This run uses the IHP SG13G2 PDK with a modified .lib file. The gates' delay, capacitance and power values were changed, so the results differ from those of the original IHP SG13G2. The other PDK files (.lef, .gds, wire RC) are unchanged.

### src/rtl/tlu_fifo_write_arbiter_pkg.sv
// Shared word-format definitions for the TLU readout path: trigger words carry
// bit 31 set, FE words carry bit 31 clear. Host decoding uses the same package.
package tlu_fifo_write_arbiter_pkg;

    localparam int   FIFO_WORD_WIDTH    = 32;
    localparam int   TRIG_NUM_WIDTH     = 31;
    localparam int   TRIG_WORD_FLAG_BIT = 31;
    localparam logic TRIG_WORD_FLAG     = 1'b1;
    localparam logic FE_WORD_FLAG       = 1'b0;

    typedef enum logic [1:0] {
        GRANT_NONE,
        GRANT_TRIG,
        GRANT_FE
    } grant_t;

    function automatic logic [FIFO_WORD_WIDTH-1:0] make_trig_word(
        input logic [TRIG_NUM_WIDTH-1:0] trig_num
    );
        return {TRIG_WORD_FLAG, trig_num};
    endfunction

    // The flag bit is forced even though FE data should already have it clear.
    function automatic logic [FIFO_WORD_WIDTH-1:0] make_fe_word(
        input logic [FIFO_WORD_WIDTH-1:0] fe_word
    );
        logic [FIFO_WORD_WIDTH-1:0] word;
        word                     = fe_word;
        word[TRIG_WORD_FLAG_BIT] = FE_WORD_FLAG;
        return word;
    endfunction

endpackage

### src/rtl/tlu_trig_word_buffer.sv
// Circular buffer holding trigger numbers until the shared FIFO can take them.
// A push into a full buffer is dropped; a same-cycle pop never makes room.
module tlu_trig_word_buffer
    import tlu_fifo_write_arbiter_pkg::*;
#(
    parameter int DEPTH = 4,
    parameter int WIDTH = TRIG_NUM_WIDTH,
    localparam int PTR_W = $clog2(DEPTH),
    localparam int CNT_W = PTR_W + 1
) (
    input  logic             BUS_CLK,
    input  logic             RST,
    input  logic             push,
    input  logic [WIDTH-1:0] push_data,
    input  logic             pop,
    output logic [WIDTH-1:0] pop_data,
    output logic             full,
    output logic             empty,
    output logic [CNT_W-1:0] count
);

    logic [WIDTH-1:0] mem_q [DEPTH];
    logic [WIDTH-1:0] mem_d [DEPTH];
    logic [PTR_W-1:0] wr_ptr_q, wr_ptr_d;
    logic [PTR_W-1:0] rd_ptr_q, rd_ptr_d;
    logic [CNT_W-1:0] count_q, count_d;
    logic             do_push;
    logic             do_pop;

    assign full     = (count_q == CNT_W'(DEPTH));
    assign empty    = (count_q == '0);
    assign count    = count_q;
    assign pop_data = mem_q[rd_ptr_q];
    assign do_push  = push && !full;
    assign do_pop   = pop && !empty;

    // Pointers wrap naturally because DEPTH is a power of two.
    always_comb begin
        mem_d    = mem_q;
        wr_ptr_d = wr_ptr_q;
        rd_ptr_d = rd_ptr_q;
        count_d  = count_q;
        if (do_push) begin
            mem_d[wr_ptr_q] = push_data;
            wr_ptr_d        = wr_ptr_q + PTR_W'(1);
        end
        if (do_pop) begin
            rd_ptr_d = rd_ptr_q + PTR_W'(1);
        end
        case ({do_push, do_pop})
            2'b10:   count_d = count_q + CNT_W'(1);
            2'b01:   count_d = count_q - CNT_W'(1);
            default: count_d = count_q;
        endcase
    end

    always_ff @(posedge BUS_CLK) begin
        mem_q <= mem_d;
        if (RST) begin
            wr_ptr_q <= '0;
            rd_ptr_q <= '0;
            count_q  <= '0;
        end else begin
            wr_ptr_q <= wr_ptr_d;
            rd_ptr_q <= rd_ptr_d;
            count_q  <= count_d;
        end
    end

endmodule

### src/rtl/tlu_fifo_write_arbiter.sv
// Merges buffered TLU trigger words and FE data words into one shared output
// FIFO; trigger words win and may use the headroom above the high-water mark.
module tlu_fifo_write_arbiter
    import tlu_fifo_write_arbiter_pkg::*;
#(
    parameter int TRIG_DEPTH     = 4,
    parameter int LOST_CNT_WIDTH = 8
) (
    input  logic                       BUS_CLK,
    input  logic                       RST,
    input  logic                       TRIG_DATA_VALID,
    input  logic [TRIG_NUM_WIDTH-1:0]  TRIG_DATA,
    output logic                       TRIG_DATA_ACK,
    input  logic                       FE_DATA_VALID,
    input  logic [FIFO_WORD_WIDTH-1:0] FE_DATA,
    output logic                       FE_DATA_READ,
    input  logic                       FIFO_FULL,
    input  logic                       FIFO_NEAR_FULL,
    output logic                       FIFO_WR,
    output logic [FIFO_WORD_WIDTH-1:0] FIFO_DATA,
    output logic                       TRIG_OVERFLOW,
    output logic [LOST_CNT_WIDTH-1:0]  LOST_COUNT
);

    localparam int CNT_W = $clog2(TRIG_DEPTH) + 1;

    grant_t                      grant;
    logic                        trig_push;
    logic                        trig_pop;
    logic                        trig_drop;
    logic                        trig_full;
    logic                        trig_empty;
    logic [CNT_W-1:0]            trig_count;
    logic [TRIG_NUM_WIDTH-1:0]   trig_pop_data;

    logic                        fifo_wr_q, fifo_wr_d;
    logic [FIFO_WORD_WIDTH-1:0]  fifo_data_q, fifo_data_d;
    logic                        trig_ack_q, trig_ack_d;
    logic                        overflow_q, overflow_d;
    logic [LOST_CNT_WIDTH-1:0]   lost_count_q, lost_count_d;

    assign trig_push = TRIG_DATA_VALID && !RST;
    assign trig_drop = trig_push && trig_full;
    assign trig_pop  = (grant == GRANT_TRIG);

    tlu_trig_word_buffer #(
        .DEPTH (TRIG_DEPTH),
        .WIDTH (TRIG_NUM_WIDTH)
    ) u_buf (
        .BUS_CLK   (BUS_CLK),
        .RST       (RST),
        .push      (trig_push),
        .push_data (TRIG_DATA),
        .pop       (trig_pop),
        .pop_data  (trig_pop_data),
        .full      (trig_full),
        .empty     (trig_empty),
        .count     (trig_count)
    );

    // FIFO_FULL is honoured in the grant cycle, so no write can land on a full FIFO.
    always_comb begin
        grant = GRANT_NONE;
        if (!RST && !FIFO_FULL) begin
            if (!trig_empty) begin
                grant = GRANT_TRIG;
            end else if (FE_DATA_VALID && !FIFO_NEAR_FULL) begin
                grant = GRANT_FE;
            end
        end
    end

    assign FE_DATA_READ = (grant == GRANT_FE);

    always_comb begin
        fifo_wr_d    = 1'b0;
        fifo_data_d  = fifo_data_q;
        trig_ack_d   = trig_push && !trig_full;
        overflow_d   = overflow_q || trig_drop;
        lost_count_d = lost_count_q;
        if (trig_drop && (lost_count_q != '1)) begin
            lost_count_d = lost_count_q + LOST_CNT_WIDTH'(1);
        end
        case (grant)
            GRANT_TRIG: begin
                fifo_wr_d   = 1'b1;
                fifo_data_d = make_trig_word(trig_pop_data);
            end
            GRANT_FE: begin
                fifo_wr_d   = 1'b1;
                fifo_data_d = make_fe_word(FE_DATA);
            end
            default: begin
                fifo_wr_d = 1'b0;
            end
        endcase
    end

    always_ff @(posedge BUS_CLK) begin
        if (RST) begin
            fifo_wr_q    <= 1'b0;
            fifo_data_q  <= '0;
            trig_ack_q   <= 1'b0;
            overflow_q   <= 1'b0;
            lost_count_q <= '0;
        end else begin
            fifo_wr_q    <= fifo_wr_d;
            fifo_data_q  <= fifo_data_d;
            trig_ack_q   <= trig_ack_d;
            overflow_q   <= overflow_d;
            lost_count_q <= lost_count_d;
        end
    end

    assign FIFO_WR       = fifo_wr_q;
    assign FIFO_DATA     = fifo_data_q;
    assign TRIG_DATA_ACK = trig_ack_q;
    assign TRIG_OVERFLOW = overflow_q;
    assign LOST_COUNT    = lost_count_q;

endmodule

### config.mk
export PLATFORM = ihp-sg13g2
export DESIGN_NAME = tlu_fifo_write_arbiter
export DESIGN_NICKNAME = d
export VERILOG_FILES = /design/src/rtl/tlu_fifo_write_arbiter_pkg.sv /design/src/rtl/tlu_trig_word_buffer.sv /design/src/rtl/tlu_fifo_write_arbiter.sv
export SDC_FILE = /design/constraint.sdc
export NUM_CORES = 1
export LEC_CHECK = 0
export BUFFER_PORTS_ARGS = -buffer_cell sg13g2_buf_2
export CAP_MARGIN = 15
export CORE_MARGIN = 20
export CORE_UTILIZATION = 52
export CTS_CLUSTER_DIAMETER = 120
export DETAILED_ROUTE_END_ITERATION = 12
export LIB_FILES = /design/modified/sg13g2_stdcell_typ_1p20V_25C.lib
export PLACE_DENSITY = 0.78
export SLEW_MARGIN = 5
export SYNTH_ARGS = -nofsm -noshare
export SYNTH_HDL_FRONTEND = slang
export SYNTH_SLANG_ARGS = --single-unit
### constraint.sdc
create_clock -name BUS_CLK -period 1.06 [get_ports BUS_CLK]
set_input_delay 0 -clock BUS_CLK [delete_from_list [all_inputs] [get_ports BUS_CLK]]
set_output_delay 0 -clock BUS_CLK [all_outputs]
set_load 0.005 [all_outputs]
### ihp-sg13g2_excerpts/config.mk
# Excerpt of ihp-sg13g2/config.mk
# A value set with ?= is a default, which the design's own settings replace.
export DONT_USE_CELLS += \
sg13g2_lgcp_1 \
sg13g2_sighold \
sg13g2_slgcp_1 \
sg13g2_dfrbp_2
export IO_PLACER_V ?= Metal2
export IO_PLACER_H ?= Metal3
export CORE_MARGIN ?= 17.5
export PLACE_DENSITY ?= 0.65
export MIN_ROUTING_LAYER    ?= Metal2
export MAX_ROUTING_LAYER    ?= Metal5
### ihp-sg13g2_excerpts/tech.lef
# Excerpt of ihp-sg13g2/lef/sg13g2_tech.lef
LAYER Metal2
  TYPE ROUTING ;
  DIRECTION VERTICAL ;
  PITCH 0.48 ;
  WIDTH 0.20 ;
END Metal2
LAYER Metal3
  TYPE ROUTING ;
  DIRECTION HORIZONTAL ;
  PITCH 0.42 ;
  WIDTH 0.20 ;
END Metal3
LAYER Metal4
  TYPE ROUTING ;
  DIRECTION VERTICAL ;
  PITCH 0.48 ;
  WIDTH 0.20 ;
END Metal4
LAYER Metal5
  TYPE ROUTING ;
  DIRECTION HORIZONTAL ;
  PITCH 0.42 ;
  WIDTH 0.20 ;
END Metal5
# Excerpt of ihp-sg13g2/lef/sg13g2_stdcell.lef
SITE CoreSite
  CLASS CORE ;
  SIZE 0.48 BY 3.78 ;
END CoreSite
### ihp-sg13g2_excerpts/setRC.tcl
# Excerpt of ihp-sg13g2/setRC.tcl
# kohm/um and pF/um, for estimates until the routed wires are extracted.
set_layer_rc -layer Metal2 -resistance 2.53519E-03 -capacitance 1.69121E-04
set_layer_rc -layer Metal3 -resistance 1.54329E-03 -capacitance 1.82832E-04
set_layer_rc -layer Metal4 -resistance 6.31424E-04 -capacitance 1.66454E-04
set_layer_rc -layer Metal5 -resistance 6.84051E-04 -capacitance 8.57431E-05
set_wire_rc -signal -resistance 2.07259E-03 -capacitance 1.73072E-04
set_wire_rc -clock -resistance 2.48603E-03 -capacitance 1.44812E-04
### ihp-sg13g2_excerpts/modified/cells.lib
/* modified .lib (not the original values) */
/* Excerpt of the modified library that the flow read. It holds, for a selection of cell families,
   the type with the most total area after synthesis (run 1). Some cells of the worst setup path
   after synthesis (run 1) are included. Delay tables are given for some arcs of that path, cut to
   the rows and columns near its slews and loads. Where several tables fit an arc's edges, the
   slowest sets its delay; tables that set no delay on this path are left out. The other tables are
   samples, cut to their first index points. Everything else is left out. */
/* /design/modified/sg13g2_stdcell_typ_1p20V_25C.lib (modified) */
library (sg13g2_stdcell_typ_1p20V_25C) {
  delay_model : table_lookup;
  capacitive_load_unit (1,pf);
  leakage_power_unit : "1pW";
  time_unit : "1ns";
  voltage_unit : "1V";
  nom_voltage : 1.2;
  power_lut_template (POWER_7x7ds1) {
    variable_1 : input_transition_time;
    variable_2 : total_output_net_capacitance;
  }
  lu_table_template (TIMING_DELAY_7x7ds1) {
    variable_1 : input_net_transition;
    variable_2 : total_output_net_capacitance;
  }
  power_lut_template (passive_POWER_7x1ds1) {
    variable_1 : input_transition_time;
  }
  cell (sg13g2_a21o_1) {
    area : 12.7008;
    pin (X) {
      direction : "output";
      function : "((A1*A2)+B1)";
      timing () {
        related_pin : "A2";
        timing_sense : positive_unate;
        timing_type : combinational;
        when : "!B1";
        cell_rise (TIMING_DELAY_7x7ds1) {
          index_1 ("0.0186, 0.0966, 0.174");
          index_2 ("0.0234, 0.039");
          values ( \
            "0.12267, 0.157355", \
            "0.149248, 0.183931", \
            "0.169279, 0.204019" \
          );
        }
      }
    }
    pin (A1) {
      direction : "input";
      capacitance : 0.00296216;
    }
    pin (A2) {
      direction : "input";
      capacitance : 0.00306;
    }
    pin (B1) {
      direction : "input";
      capacitance : 0.00286848;
    }
  }
  cell (sg13g2_a221oi_1) {
    area : 14.5152;
    cell_leakage_power : 118.392;
    pin (Y) {
      direction : "output";
      function : "!((A1*A2)+(B1*B2)+C1)";
      internal_power () {
        related_pin : "C1";
        rise_power (POWER_7x7ds1) {
          index_1 ("0.0186, 0.0966, 0.174");
          index_2 ("0.001, 0.0234, 0.039");
          values ( \
            "0.00443906, 0.00481125, 0.00481249", \
            "0.00426839, 0.00452659, 0.00456779", \
            "0.00442872, 0.00453249, 0.00449691" \
          );
        }
      }
    }
    pin (A1) {
      direction : "input";
      capacitance : 0.00323354;
    }
    pin (A2) {
      direction : "input";
      capacitance : 0.00327269;
    }
    pin (B1) {
      direction : "input";
      capacitance : 0.00318774;
    }
    pin (B2) {
      direction : "input";
      capacitance : 0.00329244;
    }
    pin (C1) {
      direction : "input";
      capacitance : 0.00311293;
    }
  }
  cell (sg13g2_and4_1) {
    area : 14.5152;
    cell_leakage_power : 65.3209;
    pin (X) {
      direction : "output";
      function : "(A*B*C*D)";
      timing () {
        related_pin : "A";
        timing_sense : positive_unate;
        timing_type : combinational;
        cell_rise (TIMING_DELAY_7x7ds1) {
          index_1 ("0.0186, 0.0966, 0.174");
          index_2 ("0.001, 0.0234, 0.039");
          values ( \
            "0.0728211, 0.125856, 0.15502", \
            "0.0920704, 0.145544, 0.174656", \
            "0.107792, 0.161853, 0.191158" \
          );
        }
      }
    }
    pin (A) {
      direction : "input";
      capacitance : 0.00220389;
    }
    pin (B) {
      direction : "input";
      capacitance : 0.00232108;
    }
    pin (C) {
      direction : "input";
      capacitance : 0.00231681;
    }
    pin (D) {
      direction : "input";
      capacitance : 0.00232421;
    }
  }
  cell (sg13g2_buf_4) {
    area : 14.5152;
    pin (X) {
      direction : "output";
      function : "A";
      timing () {
        related_pin : "A";
        timing_sense : positive_unate;
        timing_type : combinational;
        cell_rise (TIMING_DELAY_7x7ds1) {
          index_1 ("0.0186, 0.0966");
          index_2 ("0.001, 0.0936, 0.156");
          values ( \
            "0.0814921, 0.168443, 0.219068", \
            "0.129446, 0.217757, 0.268119" \
          );
        }
      }
    }
    pin (A) {
      direction : "input";
      capacitance : 0.00484982;
    }
  }
  cell (sg13g2_buf_8) {
    area : 23.5872;
    cell_leakage_power : 277.076;
    pin (X) {
      direction : "output";
      function : "A";
    }
    pin (A) {
      direction : "input";
      capacitance : 0.0112212;
    }
  }
  cell (sg13g2_dfrbpq_1) {
    area : 48.9888;
    cell_leakage_power : 362.466;
    pin (Q) {
      direction : "output";
      function : "IQ";
      timing () {
        related_pin : "CLK";
        timing_sense : non_unate;
        timing_type : rising_edge;
        cell_fall (TIMING_DELAY_7x7ds1) {
          index_1 ("0.0186, 0.0966, 0.174");
          index_2 ("0.001, 0.0234");
          values ( \
            "0.185142, 0.250942", \
            "0.230273, 0.296224", \
            "0.260612, 0.326528" \
          );
        }
      }
    }
    pin (CLK) {
      direction : "input";
      capacitance : 0.00288047;
      internal_power () {
        rise_power (passive_POWER_7x1ds1) {
          index_1 ("0.0186, 0.0966, 0.174");
          values ( \
            "0.0119305, 0.0115133, 0.0115419" \
          );
        }
      }
    }
    pin (D) {
      direction : "input";
      capacitance : 0.0014764;
    }
    pin (RESET_B) {
      direction : "input";
      capacitance : 0.00529013;
    }
    ff (IQ,IQN) {
      clear : "RESET_B'";
      clocked_on : "CLK";
      next_state : "D";
    }
  }
  cell (sg13g2_inv_1) {
    area : 5.4432;
    cell_leakage_power : 32.1316;
    pin (Y) {
      direction : "output";
      function : "!(A)";
    }
    pin (A) {
      direction : "input";
      capacitance : 0.00372769;
    }
  }
  cell (sg13g2_inv_4) {
    area : 10.8864;
    pin (Y) {
      direction : "output";
      function : "!(A)";
      timing () {
        related_pin : "A";
        timing_sense : negative_unate;
        timing_type : combinational;
        cell_fall (TIMING_DELAY_7x7ds1) {
          index_1 ("0.0186, 0.0966");
          index_2 ("0.001, 0.0936");
          values ( \
            "0.0180537, 0.0800469", \
            "0.0354981, 0.130621" \
          );
        }
      }
    }
    pin (A) {
      direction : "input";
      capacitance : 0.0145874;
    }
  }
  cell (sg13g2_mux2_1) {
    area : 18.144;
    cell_leakage_power : 150.267;
    pin (X) {
      direction : "output";
      function : "(!S*A0)+(S*A1)";
      timing () {
        related_pin : "S";
        timing_sense : negative_unate;
        timing_type : combinational;
        when : "(A0 * !A1)";
        cell_fall (TIMING_DELAY_7x7ds1) {
          index_1 ("0.0186, 0.0966, 0.174");
          index_2 ("0.001, 0.0234, 0.039");
          values ( \
            "0.0970249, 0.143279, 0.168568", \
            "0.120394, 0.166598, 0.191972", \
            "0.135286, 0.181407, 0.206886" \
          );
        }
      }
      internal_power () {
        related_pin : "S";
        rise_power (POWER_7x7ds1) {
          index_1 ("0.0186, 0.0966");
          index_2 ("0.001, 0.0234");
          values ( \
            "0.00608144, 0.00633644", \
            "0.00602024, 0.00626231" \
          );
        }
      }
    }
    pin (A0) {
      direction : "input";
      capacitance : 0.00258591;
    }
    pin (A1) {
      direction : "input";
      capacitance : 0.00268269;
    }
    pin (S) {
      direction : "input";
      capacitance : 0.00469679;
    }
  }
  cell (sg13g2_nand2_1) {
    area : 7.2576;
    cell_leakage_power : 60.9342;
    pin (Y) {
      direction : "output";
      function : "!(A*B)";
    }
    pin (A) {
      direction : "input";
      capacitance : 0.00282821;
    }
    pin (B) {
      direction : "input";
      capacitance : 0.00291856;
    }
  }
  cell (sg13g2_nand3b_1) {
    area : 12.7008;
    pin (Y) {
      direction : "output";
      function : "!(!A_N*B*C)";
      timing () {
        related_pin : "B";
        timing_sense : negative_unate;
        timing_type : combinational;
        cell_rise (TIMING_DELAY_7x7ds1) {
          index_1 ("0.0186, 0.0966");
          index_2 ("0.001, 0.0234, 0.039");
          values ( \
            "0.0253835, 0.0811233, 0.118899", \
            "0.0496224, 0.118852, 0.157635" \
          );
        }
      }
    }
    pin (A_N) {
      direction : "input";
      capacitance : 0.00217811;
    }
    pin (B) {
      direction : "input";
      capacitance : 0.00291363;
    }
    pin (C) {
      direction : "input";
      capacitance : 0.00293004;
    }
  }
  cell (sg13g2_nor2_1) {
    area : 7.2576;
    cell_leakage_power : 41.4618;
    pin (Y) {
      direction : "output";
      function : "!(A+B)";
      timing () {
        related_pin : "A";
        timing_sense : negative_unate;
        timing_type : combinational;
        cell_rise (TIMING_DELAY_7x7ds1) {
          index_1 ("0.0186, 0.0966, 0.174");
          index_2 ("0.001, 0.0234");
          values ( \
            "0.0272661, 0.112396", \
            "0.0426469, 0.132626", \
            "0.0510042, 0.150277" \
          );
        }
      }
    }
    pin (A) {
      direction : "input";
      capacitance : 0.00319271;
    }
    pin (B) {
      direction : "input";
      capacitance : 0.00306501;
    }
  }
  cell (sg13g2_o21ai_1) {
    area : 9.072;
    cell_leakage_power : 86.1152;
    pin (Y) {
      direction : "output";
      function : "!((A1+A2)*B1)";
      timing () {
        related_pin : "A1";
        timing_sense : negative_unate;
        timing_type : combinational;
        cell_rise (TIMING_DELAY_7x7ds1) {
          index_1 ("0.0186, 0.0966, 0.174");
          index_2 ("0.001, 0.0234, 0.039");
          values ( \
            "0.0474575, 0.158775, 0.234999", \
            "0.0676973, 0.181783, 0.258207", \
            "0.0808576, 0.201473, 0.278177" \
          );
        }
      }
    }
    pin (A1) {
      direction : "input";
      capacitance : 0.00397843;
    }
    pin (A2) {
      direction : "input";
      capacitance : 0.00394191;
    }
    pin (B1) {
      direction : "input";
      capacitance : 0.00378736;
    }
  }
  cell (sg13g2_or3_1) {
    area : 12.7008;
    cell_leakage_power : 47.55;
    pin (X) {
      direction : "output";
      function : "(A+B+C)";
      timing () {
        related_pin : "A";
        timing_sense : positive_unate;
        timing_type : combinational;
        cell_rise (TIMING_DELAY_7x7ds1) {
          index_1 ("0.0186, 0.0966");
          index_2 ("0.001, 0.0234");
          values ( \
            "0.0406705, 0.0832841", \
            "0.0664285, 0.109291" \
          );
        }
      }
    }
    pin (A) {
      direction : "input";
      capacitance : 0.00256829;
    }
    pin (B) {
      direction : "input";
      capacitance : 0.00250235;
    }
    pin (C) {
      direction : "input";
      capacitance : 0.00237905;
    }
  }
  cell (sg13g2_tiehi) {
    area : 7.2576;
    cell_leakage_power : 22.0651;
    pin (L_HI) {
      direction : "output";
      function : "1";
    }
  }
  cell (sg13g2_xnor2_1) {
    area : 14.5152;
    cell_leakage_power : 83.7498;
    pin (Y) {
      direction : "output";
      function : "!(A^B)";
      timing () {
        related_pin : "A";
        timing_sense : non_unate;
        timing_type : combinational;
        cell_rise (TIMING_DELAY_7x7ds1) {
          index_1 ("0.0186, 0.0966");
          index_2 ("0.001, 0.0234, 0.039");
          values ( \
            "0.0451488, 0.154724, 0.229368", \
            "0.0680084, 0.181424, 0.25637" \
          );
        }
      }
    }
    pin (A) {
      direction : "input";
      capacitance : 0.00522826;
    }
    pin (B) {
      direction : "input";
      capacitance : 0.00473213;
    }
  }
}
The following results are with the modified .lib, not the original.
# ---- Word-level counts from Yosys, hierarchy flattened
# Index checks and enable logic that the tools add are counted.
dict set report word_totals {
  reg_bits 174
  input_bits 69
  out_inout_bits 44
  elab_cells 58
}
dict set report classes {
  add_sub_neg 5
  n_lt_le_gt_ge 3
  n_eq_ne 6
  muxes 12
  bitwise_logic 2
  reduce_logical 18
}
# op count
set ops {}
lappend ops {{124-bit bitwise mux} 1}
lappend ops {{31-bit two-way mux} 3}
lappend ops {{32-bit one-hot mux with 2 select lines} 1}
lappend ops {{31-bit binary-select mux with 2-bit select} 1}
lappend ops {{31-bit demux with 2-bit select} 1}
lappend ops {{8-bit by 1-bit adder with 8-bit output (second input constant)} 1}
lappend ops {{1-bit logical AND} 8}
lappend ops {{8-bit inequality test (second input constant)} 1}
lappend ops {{3-bit >= comparator (second input constant)} 2}
lappend ops {{2-bit two-way mux} 3}
lappend ops {{2-bit inverter with 3-bit output} 2}
lappend ops {{3-bit one-hot mux with 2 select lines} 1}
lappend ops {{1-bit logical NOT} 5}
lappend ops {{2-bit by 1-bit adder with 2-bit output (second input constant)} 2}
lappend ops {{2-bit by 1-bit == test with 1-bit output (second input constant)} 2}
lappend ops {{2-bit == test (second input constant)} 2}
lappend ops {{2-bit nonzero test} 2}
lappend ops {{3-bit by 1-bit adder with 3-bit output (second input constant)} 1}
lappend ops {{3-bit == test (second input constant)} 1}
lappend ops {{3-bit logical NOT} 1}
lappend ops {{3-bit by 1-bit < comparator with 1-bit output (second input constant)} 1}
lappend ops {{3-bit by 1-bit subtractor with 3-bit output (second input constant)} 1}
lappend ops {{2-bit OR reduction} 1}
lappend ops {{1-bit logical OR} 1}
lappend ops {{1-bit two-way mux} 1}

# ---- Depth between registers and ports, before layout
# Gate-level depths: netlist (run 1).
dict set report logic_depth {
  word_depth 9
  mapped_depth 8
  depth_no_buf 5
}

# ---- Hierarchy
# From an unflattened synthesis (run 1), not the netlist that was laid out.
dict set report unflattened {
  hier_cells 557
  area_unflattened_um2 14519.4
}
# mod n_inst cells_each area_per_inst_um2 seq_area_each_um2
set modules_own_cells {}
lappend modules_own_cells {tlu_trig_word_buffer 1 357 10960.8 6417.5}
lappend modules_own_cells {tlu_fifo_write_arbiter 1 200 3558.7 2106.5}

# ---- Worst setup path before layout (run 1)
# No wires, ideal clock.
dict set report synth_path {
  kind {register to register}
  from {register u_buf.count_q[0], in the netlist u_buf.count[0]}
  to {register u_buf.mem_q[63] (netlist name)}
  setup_ns 0.142
  arrival_ns 0.944
  t_required_ns 0.918
  path_slack_ns -0.026
  path_stages_with_launch 9
  n_path_buf 3
  period_less_slack_ns 1.086
  cell_sequence {dfrbpq_1 > buf_4 > nor2_1 > a21o_1 > inv_4 > nand3b_1 > buf_4 > buf_8 > mux2_1}
}
dict set report synth_between {
  elab_chain_cells 3
}
# element line_no
set synth_lines {}
lappend synth_lines {{start: declaration} tlu_trig_word_buffer.sv:26} ;# logic [CNT_W-1:0] count_q, count_d;
lappend synth_lines {{start signal: assignment} tlu_trig_word_buffer.sv:66} ;# count_q <= count_d;
lappend synth_lines {{3-bit == test} tlu_trig_word_buffer.sv:30} ;# assign full = (count_q == CNT_W'(DEPTH));
lappend synth_lines {{1-bit logical NOT} tlu_trig_word_buffer.sv:34} ;# assign do_push = push && !full;
lappend synth_lines {{1-bit logical AND} tlu_trig_word_buffer.sv:34}
lappend synth_lines {{end signal: assignment} tlu_trig_word_buffer.sv:58} ;# mem_q <= mem_d;
lappend synth_lines {{end: declaration} tlu_trig_word_buffer.sv:22} ;# logic [WIDTH-1:0] mem_q [DEPTH];
# Every way passes these cells.
# A chain may end at the register's enable or synchronous reset.

# ---- Worst setup path after layout (run 1)
dict set report layout_path {
  from {register u_buf.count_q[1], in the netlist u_buf.count[1]}
  to {register fifo_data_q[11], in the netlist FIFO_DATA[11]}
}
dict set report layout_between {
  elab_chain_cells 5
  elab_cells_between_ends 7
  cone_classes {eq/ne: 2; mux: 3; reduce/logical: 2}
}
# element line_no
set layout_lines {}
lappend layout_lines {{3-bit logical NOT (*)} tlu_trig_word_buffer.sv:31} ;# assign empty = (count_q == '0);
lappend layout_lines {{2-bit two-way mux (*)} tlu_fifo_write_arbiter.sv:65} ;# if (!trig_empty) begin
lappend layout_lines {{2-bit two-way mux (*)} tlu_fifo_write_arbiter.sv:64} ;# if (!RST && !FIFO_FULL) begin
lappend layout_lines {{2-bit == test or 2-bit by 1-bit == test with 1-bit output (tied branches)} tlu_fifo_write_arbiter.sv:84} ;# case (grant)
lappend layout_lines {{32-bit one-hot mux with 2 select lines or 2-bit nonzero test (tied branches)} n/a}
lappend layout_lines {{end signal: assignment} tlu_fifo_write_arbiter.sv:108} ;# fifo_data_q <= fifo_data_d;
lappend layout_lines {{end: declaration} tlu_fifo_write_arbiter.sv:37} ;# logic [FIFO_WORD_WIDTH-1:0] fifo_data_q, fifo_data_d;
# Every way passes the cells marked *; elsewhere a longest branch is shown, timed or not.

# ---- The excerpt's cells in the synthesized netlist (run 1)
# cell_type count total_area_um2
set synth_cell_usage {}
lappend synth_cell_usage {dfrbpq_1 174 8524.1}
lappend synth_cell_usage {mux2_1 125 2268.0}
lappend synth_cell_usage {a221oi_1 31 450.0}
lappend synth_cell_usage {buf_8 13 306.6}
lappend synth_cell_usage {nand2_1 39 283.0}
lappend synth_cell_usage {inv_1 39 212.3}
lappend synth_cell_usage {o21ai_1 10 90.7}
lappend synth_cell_usage {buf_4 4 58.1}
lappend synth_cell_usage {nor2_1 7 50.8}
lappend synth_cell_usage {xnor2_1 2 29.0}
lappend synth_cell_usage {a21o_1 2 25.4}
lappend synth_cell_usage {or3_1 2 25.4}
lappend synth_cell_usage {inv_4 2 21.8}
lappend synth_cell_usage {and4_1 1 14.5}
lappend synth_cell_usage {nand3b_1 1 12.7}
lappend synth_cell_usage {tiehi 1 7.3}
lappend synth_cell_usage {{types not in the excerpt (20)} 134 2155.5}
lappend synth_cell_usage {total 587 14535.1}

# ---- Worst setup path after synthesis (run 1), arc by arc
# No wires, ideal clock.
dict set report synth_path_start {
  kind {register to register}
  launch_clock_arrival_ns 0.0000
}
# cell_type arc edge_in_out input_transition_ns fanout load_cap_pF cell_delay_ns t_out_ns
set synth_arcs {}
lappend synth_arcs {dfrbpq_1 {CLK to Q} {rise to fall} 0.0000 1 0.0046 0.1851 0.1851}
lappend synth_arcs {buf_4 {A to X} {fall to fall} 0.0299 9 0.0274 0.0992 0.2842}
lappend synth_arcs {nor2_1 {A to Y} {fall to rise} 0.0413 3 0.0092 0.0635 0.3478}
lappend synth_arcs {a21o_1 {A2 to X} {rise to rise} 0.0666 3 0.0250 0.1427 0.4904}
lappend synth_arcs {inv_4 {A to Y} {rise to fall} 0.0896 7 0.0202 0.0530 0.5434}
lappend synth_arcs {nand3b_1 {B to Y} {fall to rise} 0.0369 1 0.0051 0.0418 0.5851}
lappend synth_arcs {buf_4 {A to X} {rise to rise} 0.0467 5 0.0437 0.1391 0.7242}
lappend synth_arcs {buf_8 {A to X} {rise to rise} 0.0695 10 0.0474 0.1137 0.8379}
lappend synth_arcs {mux2_1 {S to X} {rise to fall} 0.0446 1 0.0015 0.1058 0.9438}
dict set report synth_capture {
  arrival_ns 0.9438
  t_required_ns 0.9179
  path_slack_ns -0.0259
}

The following results are with the modified .lib, not the original.
==> results of run 1 <==
## sequential cells by signal (all words and copies together) (netlist names)
name            flops
FIFO_DATA          32
FIFO_WR             1
LOST_COUNT          8
TRIG_DATA_ACK       1
TRIG_OVERFLOW       1
u_buf.count         3
u_buf.mem_q       124
u_buf.rd_ptr_q      2
u_buf.wr_ptr_q      2
## power breakdown
| part | switching [mW] | internal [mW] |
|---|---|---|
| sequential | 0.399 | 11.1 |
| combinational | 0.801 | 1.18 |
| clock | 2.44 | 5.47 |
## layer usage
| metal | up-vias | share of wire, % |
|---|---|---|
| Metal1 | 3102 | - |
| Metal2 | 2859 | 58 |
| Metal3 | 130 | 39 |
| Metal4 | 0 | 2.8 |
| Metal5 | - | 0 |
## area by class of cell
class	count	area, um^2
flip-flops and latches	174	8530
tie cells	174	1260
clock buffers	64	1610
repair buffers	291	4440
multi-input cells	327	5280
inverters	41	238
fillers	922	5710
## worst max-delay path: stages (launching register included)
cell and delay (ps):
sg13g2_dfrbpq_2 240, sg13g2_buf_1 90, sg13g2_or3_1 110, sg13g2_o21ai_1 190, sg13g2_buf_8 190, sg13g2_buf_16 110
sg13g2_a21oi_1 40, sg13g2_a221oi_1 150
## cells by family after synthesis
kind of cell / after synthesis
flops: 174
mux: 156
buf+inv: 85
simple gates: 84
compound gates: 83
xor+xnor: 4
other cells: 1
## cell usage after synthesis, drive strengths merged, types with 2 or more instances
cell type | count | area, um^2
inv | 41 | 234
dfrbpq | 174 | 8520
nor2b | 3 | 27.2
o21ai | 10 | 90.7
nor3 | 5 | 52.6
xor2 | 2 | 29.0
nand2 | 39 | 283
nand3 | 10 | 90.7
nand4 | 5 | 54.4
a21oi | 39 | 354
buf | 44 | 590
mux4 | 31 | 1180
nor4 | 2 | 32.7
a21o | 2 | 25.4
nor2 | 8 | 61.7
or3 | 2 | 25.4
mux2 | 125 | 2270
a221oi | 31 | 450
nand2b | 4 | 41.7
xnor2 | 2 | 29.0
## per-stage QoR
step	TNS (ps)	area, um^2	cells
after floorplan	0	15800	760
after global placement	-7290	17500	921
after detailed placement	-12210	17500	921
after CTS	-18910	20800	1067
after global routing	-28880	21400	1071
final	-18850	21400	1071
## timing repair
action | 4_1_cts | 5_1_grt
endpoints found under the setup margin | 150 | 164
resized for setup | 47 | 47
pin swaps | 4 | 21
hold endpoints to repair | 171 | 0
setup buffers | 16 | 6
hold buffers | 67 | 0
## path summary, 6_finish.rpt
kind / to / slack (ps) / cells after the start
setup reg to reg: FIFO_DATA[11] / -240 / 7
hold / removal: u_buf.wr_ptr_q[1] / 10 / 6
setup / recovery: FIFO_DATA[11] / -240 / 7
hold reg to reg: u_buf.mem_q[14] / 320 / 1
==> flow_summary.toml, run 1 <==
[outcome]
run_status = "finished with violations"
failed_checks = "fanout limit, setup timing"

[finish]
layout_commonest_cell = "sg13g2_tiehi"
antennaDiodeCount = 0
layout_cell_share_with_drive_strength_beyond_1_pct = 24.8
finish.net_count = 1127
final_cell_mix = "174 x sg13g2_tiehi, 171 x sg13g2_dfrbpq_1, 125 x sg13g2_mux2_1"
post_layout_utilization_of_the_core_pct = 78.9
areaGrowthSynthToFinish_pct = 47.0

[routing]
metal3_length_mm = 12.3
post_drt_wl_per_cell_um = 29.7
drt-initial-drc-count = 320
ant_nets = 0
dr_wl_metal4_um = 890
wl_metal2_mm = 18.6
first_pass_iters = 5
route.vias.total = 6091
viasPerCell = 5.69
postRouteWirelength_mm = 31.8
post_detailed_route_drc_marker_count = 0

[critical_path]
cp-startpoint = "u_buf.count[1]"
worst_ep_arrival_time_ps = 1610
timing_worst_setup_path_type = "flop to flop"
endpoint_required_time_on_the_critical_path_ps = 1370
r2r-start = "u_buf.count[1]"
startpoint_type_of_the_worst_setup_path = "flop"
critical_path.endpoint_type = "flop"
critical_path.max_fanout = 8

[pwr]
post-layout-total-power_mw = 21.4
max-vdd-ir-drop_mv = 13.9
total_leakage_power_nw = 268
power-per-cell-area_nw_per_um2 = 1000

[synth]
synth-xor-area-share_pct = 0.399
synth_compound_gate_area_share_pct = 6.40
yosysWarnings = 1
yosysSeqAreaShare_pct = 58.6
yosys.cell_types.count = 36
syn_area_per_cell_um2 = 24.8
dominant_combinational_cell_family_by_area_after_synthesis = "multiplexers"
synthSimpleGateAreaFrac_pct = 5.11
synth_seq_cells = 174
ys_dominant_reg_cell = "sg13g2_dfrbpq_1"
netlist_area_um2 = 14500
syn_inst = 587
synthMuxAreaShare_pct = 23.7

[grt]
global_route.usage.metal4_pct = 0
grt_util_all_layers_pct = 9.30
initial_antenna_violation_count = 0
first_global_vias = 6453
gr-usage-metal3_pct = 13.3
global_route.peak_usage_layer = "Metal2"
maximum_number_of_pins_on_one_net_before_global_route_repair = 17
groute.layer.metal2.usage_pct = 25.3
remaining_global_route_overflow = 0
grt_first_pass_wirelength_mm = 45.7

[floorplanning]
core_area_um2 = 27100
placement_rows = 43
die_height_um = 207
well_tap_count = 0
initial_utilization_pct = 53.7
total_die_area_um2 = 42900
die_w_um = 207
num_io_pins = 113

[placed_design]
place_ws_ps = -217
routabilityCongestion = 0.516
io_buffer_count = 111
hpwlAfterDp_mm = 20.7

[job]
cap_viol_max_count = 0

[hold_path]
hold_start = "RST"
holdCritPathClass = "primary input to flop"

[clocking]
cts_root_buffer = "sg13g2_buf_8"
maximum_buffer_depth_of_the_clock_tree = 3
cts-buffers-inserted = 49
clk_latency_ps = 490
htree_num_levels = 5
cts_tree = "built"
clk_sink_count = 174
clk_transition_reported_paths_ps = 30

[timing]
final_period_minus_worst_setup_slack_ps = 1300
fin_worst_skew_ps = 8.05
fmax_mhz = 768
fin_worst_hold_slack_ps = 11.6
timing_hold_violations_final = 0
rsz_0062_raised_after_global_routing = "true"
final.setup.worst_slack_ps = -242
max_slew_vio_count = 0
final-setup-viol-count = 156
drv_fanout = 1
layout_worst_path_cycle_share_pct = 123
timing.slew.headroom_pct = 90.0
tightest_slew_ps = 252
No activity file was read; power rests on OpenSTA's default activity.
==> inputs of run 2 (changes only) <==
- CAP_MARGIN: 15 -> 5
- CORE_ASPECT_RATIO: default -> 0.8
- CORE_UTILIZATION: 52 -> 62
- PLACE_DENSITY: 0.78 -> 0.88
- clock period: 1.06 -> 1.65 ns (I/O delays scaled with it)
The following results are with the modified .lib, not the original.
==> run 2 against run 1 <==
Compared with the run above: the flow finishes with violations (fanout limit); setup slack improved by 360 ps; final area decreased by 8.7%; non-clock buffer count decreased by 45; combinational power decreased by 44%; worst hold slack got worse by 7.3 ps; fmax decreased by 15%; utilization increased by 7.4 points; sequential power decreased by 36%; sequential share of layout area increased by 3.8 points; count of clock-buffer cells in the layout decreased by 1; largest cell class unchanged; largest power group unchanged; highest routed layer unchanged.
==> flow_summary.toml, run 2 (synthesis gave the netlist of run 1 again) <==
[floorplanning]
core_area_um2 = 22600
die_w_um = 211
num_io_pins = 113
total_die_area_um2 = 37400
initial_utilization_pct = 64.3
placement_rows = 35
well_tap_count = 0
die_height_um = 177

[critical_path]
timing_worst_setup_path_type = "flop to flop"
critical_path.max_fanout = 8
r2r_setup_slack_ps = 120
critical_path.endpoint_type = "flop"
worst_ep_arrival_time_ps = 1860
critical_path.reg2reg.endpoint = "FIFO_DATA[28]"
timing.critical_path.slowest_cell_delay_ps = 440
critical_path.cell_chain = "or3_1, o21ai_1, buf_8, buf_2, a21oi_1, dlygate4sd3_1, a221oi_1"
endpoint_required_time_on_the_critical_path_ps = 1980
critical_path_sink = "FIFO_DATA[28]"
critical_path.slowest_cell = "sg13g2_dlygate4sd3_1"
startpoint_type_of_the_worst_setup_path = "flop"
reg2regPathDepth = 7
r2r-start = "u_buf.count[2]"
cp-startpoint = "u_buf.count[2]"

[placed_design]
hpwlAfterDp_mm = 21.3
numPlacedInstances = 892
io_buffer_count = 111
routabilityCongestion = 0.537

[clocking]
clk_latency_ps = 480
maximum_buffer_depth_of_the_clock_tree = 3
cts_tree = "built"
htree_num_levels = 5
cts-buffers-inserted = 49
cts_root_buffer = "sg13g2_buf_8"
clk_transition_reported_paths_ps = 30
clk_sink_count = 174

[routing]
drt-initial-drc-count = 611
post_detailed_route_drc_marker_count = 0
viasPerCell = 6.30
post_drt_wl_per_cell_um = 32.8
ant_nets = 0
postRouteWirelength_mm = 33.6
route.vias.total = 6461
first_pass_iters = 5

[finish]
register_with_the_highest_flop_count = "u_buf.mem_q"
finish.net_count = 1082
number_of_flip_flops_under_the_largest_register_name = 124
final_cell_mix = "174 x sg13g2_tiehi, 171 x sg13g2_dfrbpq_1, 126 x sg13g2_buf_2"
antennaDiodeCount = 0
layout_commonest_cell = "sg13g2_tiehi"
areaGrowthSynthToFinish_pct = 34.2
layout_cell_share_with_drive_strength_beyond_1_pct = 18.3
final_cells = 1025

[timing]
timing.setup.tns_ps = 0
max_slew_vio_count = 0
fin_worst_hold_slack_ps = 4.31
rsz_0062_raised_after_global_routing = "false"
timing.slew.headroom_pct = 83.2
fmax_mhz = 652
fin_worst_skew_ps = 5.60
drv_fanout = 1
timing_hold_violations_final = 0
tightest_slew_ps = 422
final_period_minus_worst_setup_slack_ps = 1530
layout_worst_path_cycle_share_pct = 93.0
final-setup-viol-count = 0

[grt]
grt_first_pass_wirelength_mm = 51.7
grt_util_all_layers_pct = 12.1
first_global_vias = 6641
maximum_number_of_pins_on_one_net_before_global_route_repair = 17
remaining_global_route_overflow = 0
initial_antenna_violation_count = 0

[pwr]
cell_internal_pwr_mw = 11.2
power_switching_mw = 2.36
pwr-share-seq_pct = 54.4
power.share.switching_pct = 17.4
total_leakage_power_nw = 193
max-vdd-ir-drop_mv = 15.2
power.combinational.fraction_pct = 8.2
share_clk_of_total_power_pct = 37.5
power-per-cell-area_nw_per_um2 = 697

[outcome]
failed_checks = "fanout limit"
run_status = "finished with violations"

[hold_path]
holdCritPathClass = "primary input to flop"

[job]
cap_viol_max_count = 0
-- run 2: changes by cell type in the layout (fill, tap and decap cells not counted), moves of 4 or more --
cell	previous run	this run
sg13g2_buf_2	117	126
sg13g2_a21oi_2	16	0
sg13g2_buf_1	52	61
sg13g2_buf_8	62	35
sg13g2_buf_16	40	16
sg13g2_buf_4	17	1
sg13g2_dlygate4sd3_1	66	70
sg13g2_a21oi_1	23	39
-- run 2: worst min-delay path by stage --
stage,cells after the start,startpoint,endpoint
after floorplan,1,TRIG_DATA[30],u_buf.mem_q[123]
after global placement,2,TRIG_DATA[22],u_buf.mem_q[22]
after detailed placement,2,TRIG_DATA[7],u_buf.mem_q[69]
after CTS,6,FE_DATA_VALID,FIFO_DATA[16]
after global routing,5,FE_DATA_VALID,FIFO_DATA[30]
final,5,FE_DATA_VALID,FIFO_DATA[30]
-- run 2: stage by stage --
step                utilization (%)  setup slack (ps)  total power [mW]  instance area, um^2
CTS                            86.1              6.94              13.5                19500
finish                         86.3               116              13.6                19500
global placement               73.9               261              8.23                16700
floorplan                         -               564              7.95                15800
global route                   86.3              8.03              13.9                19500
detailed placement             73.9               169              8.32                16700
-- run 2: routing by layer --
layer / wire [um] / up-vias / global-route usage (%)
Metal5: 0 / - / 0
Metal4: 1670 / 0 / 0.397
Metal3: 12800 / 273 / 16.3
Metal2: 19100 / 3180 / 34.2
Metal1: - / 3008 / -
-- run 2: critical path: cells and delay by family (launching register included) --
family	cells	cell delay, ps
AO/OA/AOI/OAI	3	270
buffers and inverters	3	710
flip-flops	1	260
AND/OR/NAND/NOR	1	130
-- run 2: final cells by class --
type | instances | area (um^2)
Fill cell | 615 | 3100
Multi-Input combinational cell | 327 | 5180
Inverter | 41 | 236
Clock buffer | 63 | 1610
Sequential cell | 174 | 8530
Timing Repair Buffer | 246 | 2690
Tie cell | 174 | 1260
-- run 2: power by group through the flow --
stage,Sequential [mW],Combinational [mW],Clock (mW)
2_1_floorplan,7.31,0.638,0
3_3_place_gp,7.37,0.858,0
3_5_place_dp,7.42,0.903,0
4_1_cts,7.37,1.05,5.06
5_1_grt,7.43,1.20,5.27
6_report,7.39,1.11,5.09
-- run 2: what timing repair did --
action,4_1_cts,5_1_grt
setup buffers,0,0
hold buffers,70,0
endpoints found under the setup margin,1,24
pin swaps,1,1
hold endpoints to repair,173,0
resized for setup,2,10
==> inputs of run 3 (changes only) <==
==> constraint.sdc (replaced) <==
create_clock -name BUS_CLK -period 1.65 [get_ports BUS_CLK]
set_input_delay 0.33 -clock BUS_CLK [delete_from_list [all_inputs] [get_ports BUS_CLK]]
set_output_delay 0.33 -clock BUS_CLK [all_outputs]
set_load 0.005 [all_outputs]
The following results are with the modified .lib, not the original.
==> run 3 against run 2 <==
Compared with the run above: the flow still finishes with violations (fanout limit); critical path depth down 3; clock skew up 3.6 ps; global-route usage down 1.7 points; non-clock buffer count down 66; combinational power down 14%; clock power about the same; first-iteration DRC count down 45%; worst hold slack better by 34 ps; final area down 5.2%; register-to-register slack better by 20 ps; sequential share of layout area up 2.4 points; sequential power about the same; largest cell class unchanged.
==> flow_summary.toml, run 3 (synthesis gave the netlist of run 1 again) <==
[floorplanning]
total_die_area_um2 = 37400
placement_rows = 35
num_io_pins = 113
initial_utilization_pct = 64.3
core_area_um2 = 22600
die_w_um = 211
well_tap_count = 0
die_height_um = 177

[finish]
areaGrowthSynthToFinish_pct = 27.1
final_cell_mix = "174 x sg13g2_tiehi, 172 x sg13g2_dfrbpq_1, 125 x sg13g2_mux2_1"
register_with_the_highest_flop_count = "u_buf.mem_q"
layout_cell_share_with_drive_strength_beyond_1_pct = 20.0
antennaDiodeCount = 0
number_of_flip_flops_under_the_largest_register_name = 124
fillerInstances = 771
finish.net_count = 1016
layout_commonest_cell = "sg13g2_tiehi"

[critical_path]
timing.critical_path.slowest_cell_delay_ps = 260
startpoint_type_of_the_worst_setup_path = "flop"
critical_path.endpoint_type = "output pin"
buffers_and_inverters_on_the_worst_path = 2
critical-path-top-delay-family = "simple AND/OR/NAND/NOR gates"
critical_path.cell_chain = "nor2_1, nand4_1, inv_4, buf_2"
timing_worst_setup_path_type = "flop to output pin"
critical_path.slowest_cell = "sg13g2_dfrbpq_2"
worst_ep_arrival_time_ps = 1230
critical_path.max_fanout = 7
endpoint_required_time_on_the_critical_path_ps = 1320

[timing]
timing.setup.tns_ps = 0
tightest_slew_ps = 339
timing.slew.headroom_pct = 86.5
layout_worst_path_cycle_share_pct = 94.7
final_period_minus_worst_setup_slack_ps = 1560
final-setup-viol-count = 0
timing_hold_violations_final = 0
drv_fanout = 1
fmax_mhz = 640
fin_worst_skew_ps = 9.19
rsz_0062_raised_after_global_routing = "false"
max_slew_vio_count = 0

[clocking]
maximum_buffer_depth_of_the_clock_tree = 3
cts-buffers-inserted = 49
clk_latency_ps = 480
cts_hold_buf = 0
cts_tree = "built"
clk_sink_count = 174
htree_num_levels = 5
cts_root_buffer = "sg13g2_buf_8"
clk_transition_reported_paths_ps = 30

[routing]
ant_nets = 0
drt-initial-drc-count = 335
viasPerCell = 5.92
post_detailed_route_drc_marker_count = 0
postRouteWirelength_mm = 29.1
post_drt_wl_per_cell_um = 30.3
first_pass_iters = 4
route.vias.total = 5675

[grt]
grt_util_all_layers_pct = 10.5
initial_antenna_violation_count = 0
remaining_global_route_overflow = 0
first_global_vias = 6070
maximum_number_of_pins_on_one_net_before_global_route_repair = 17
grt_first_pass_wirelength_mm = 45.0

[job]
cap_viol_max_count = 0

[pwr]
max-vdd-ir-drop_mv = 11.9
power-per-cell-area_nw_per_um2 = 724
post-layout-total-power_mw = 13.4
total_leakage_power_nw = 202

[outcome]
failed_checks = "fanout limit"
run_status = "finished with violations"

[placed_design]
io_buffer_count = 111
routabilityCongestion = 0.533
hpwlAfterDp_mm = 20.7

[hold_path]
holdCritPathClass = "primary input to flop"
run 3: cell types whose count changed in the layout (fill, tap and decap cells not counted):
cell | previous run | this run
sg13g2_buf_1 | 61 | 60
sg13g2_buf_2 | 126 | 124
sg13g2_buf_8 | 35 | 40
sg13g2_buf_4 | 1 | 3
sg13g2_dfrbpq_2 | 3 | 2
sg13g2_dfrbpq_1 | 171 | 172
sg13g2_dlygate4sd3_1 | 70 | 0
run 3: final cells by class:
class	count	area, um^2	area share [%]
Sequential cell	174	8530	46.1
Tie cell	174	1260	6.83
Timing Repair Buffer	180	1670	9.02
Inverter	41	236	1.28
Multi-Input combinational cell	327	5180	28.0
Clock buffer	63	1610	8.69
run 3: metal layers:
metal | global-route usage, % | part of all wire [%] | vias up | wire [um]
Metal2 | 28.7 | 58 | 2669 | 16700
Metal4 | 0.277 | 2.6 | 0 | 747
Metal1 | - | - | 2867 | -
Metal5 | 0 | 0 | - | 0
Metal3 | 14.7 | 40 | 139 | 11600
run 3: per-stage QoR:
step / hold WS, ps / utilization [%] / instances / worst slack (ps) / instance area (um^2)
4_1_cts: 15.5 / 81.7 / 959 / 43.6 / 18500
5_1_grt: 11.6 / 81.7 / 959 / 6.90 / 18500
3_3_place_gp: 313 / 74.6 / 895 / 122 / 16900
6_report: 37.9 / 81.7 / 959 / 87.2 / 18500
3_5_place_dp: 316 / 74.6 / 895 / 109 / 16900
2_1_floorplan: 305 / - / 760 / 423 / 15800
run 3: repair_timing:
| action | in CTS | in global routing |
|---|---|---|
| endpoints found under the setup margin | 1 | 2 |
| pin swaps | 1 | 1 |
| setup buffers | 1 | 0 |
| resized for setup | 1 | 2 |
| endpoints found under the hold margin | 0 | 0 |
run 3: path summary, 6_finish.rpt:
kind,start,to,slack (ps),cells past startpoint
min reg2reg,u_buf.mem_q[84],u_buf.mem_q[84],320,1
min,TRIG_DATA[24],u_buf.mem_q[24],40,2
max,u_buf.count[1],FE_DATA_READ,90,4
max reg2reg,u_buf.count[0],FIFO_DATA[11],140,7
run 3: power breakdown:
part / switching (mW) / total [mW] / internal [mW]
Sequential: 0.247 / 7.37 / 7.12
Combinational: 0.436 / 0.955 / 0.519
Clock: 1.56 / 5.06 / 3.50
run 3: worst register-to-register path, stage delays in order, from the launching register on:
cell and delay (ps):
sg13g2_dfrbpq_1 240, sg13g2_buf_1 160, sg13g2_or3_1 130, sg13g2_o21ai_1 130
sg13g2_buf_2 210, sg13g2_buf_1 240, sg13g2_a21oi_1 70, sg13g2_a221oi_1 140
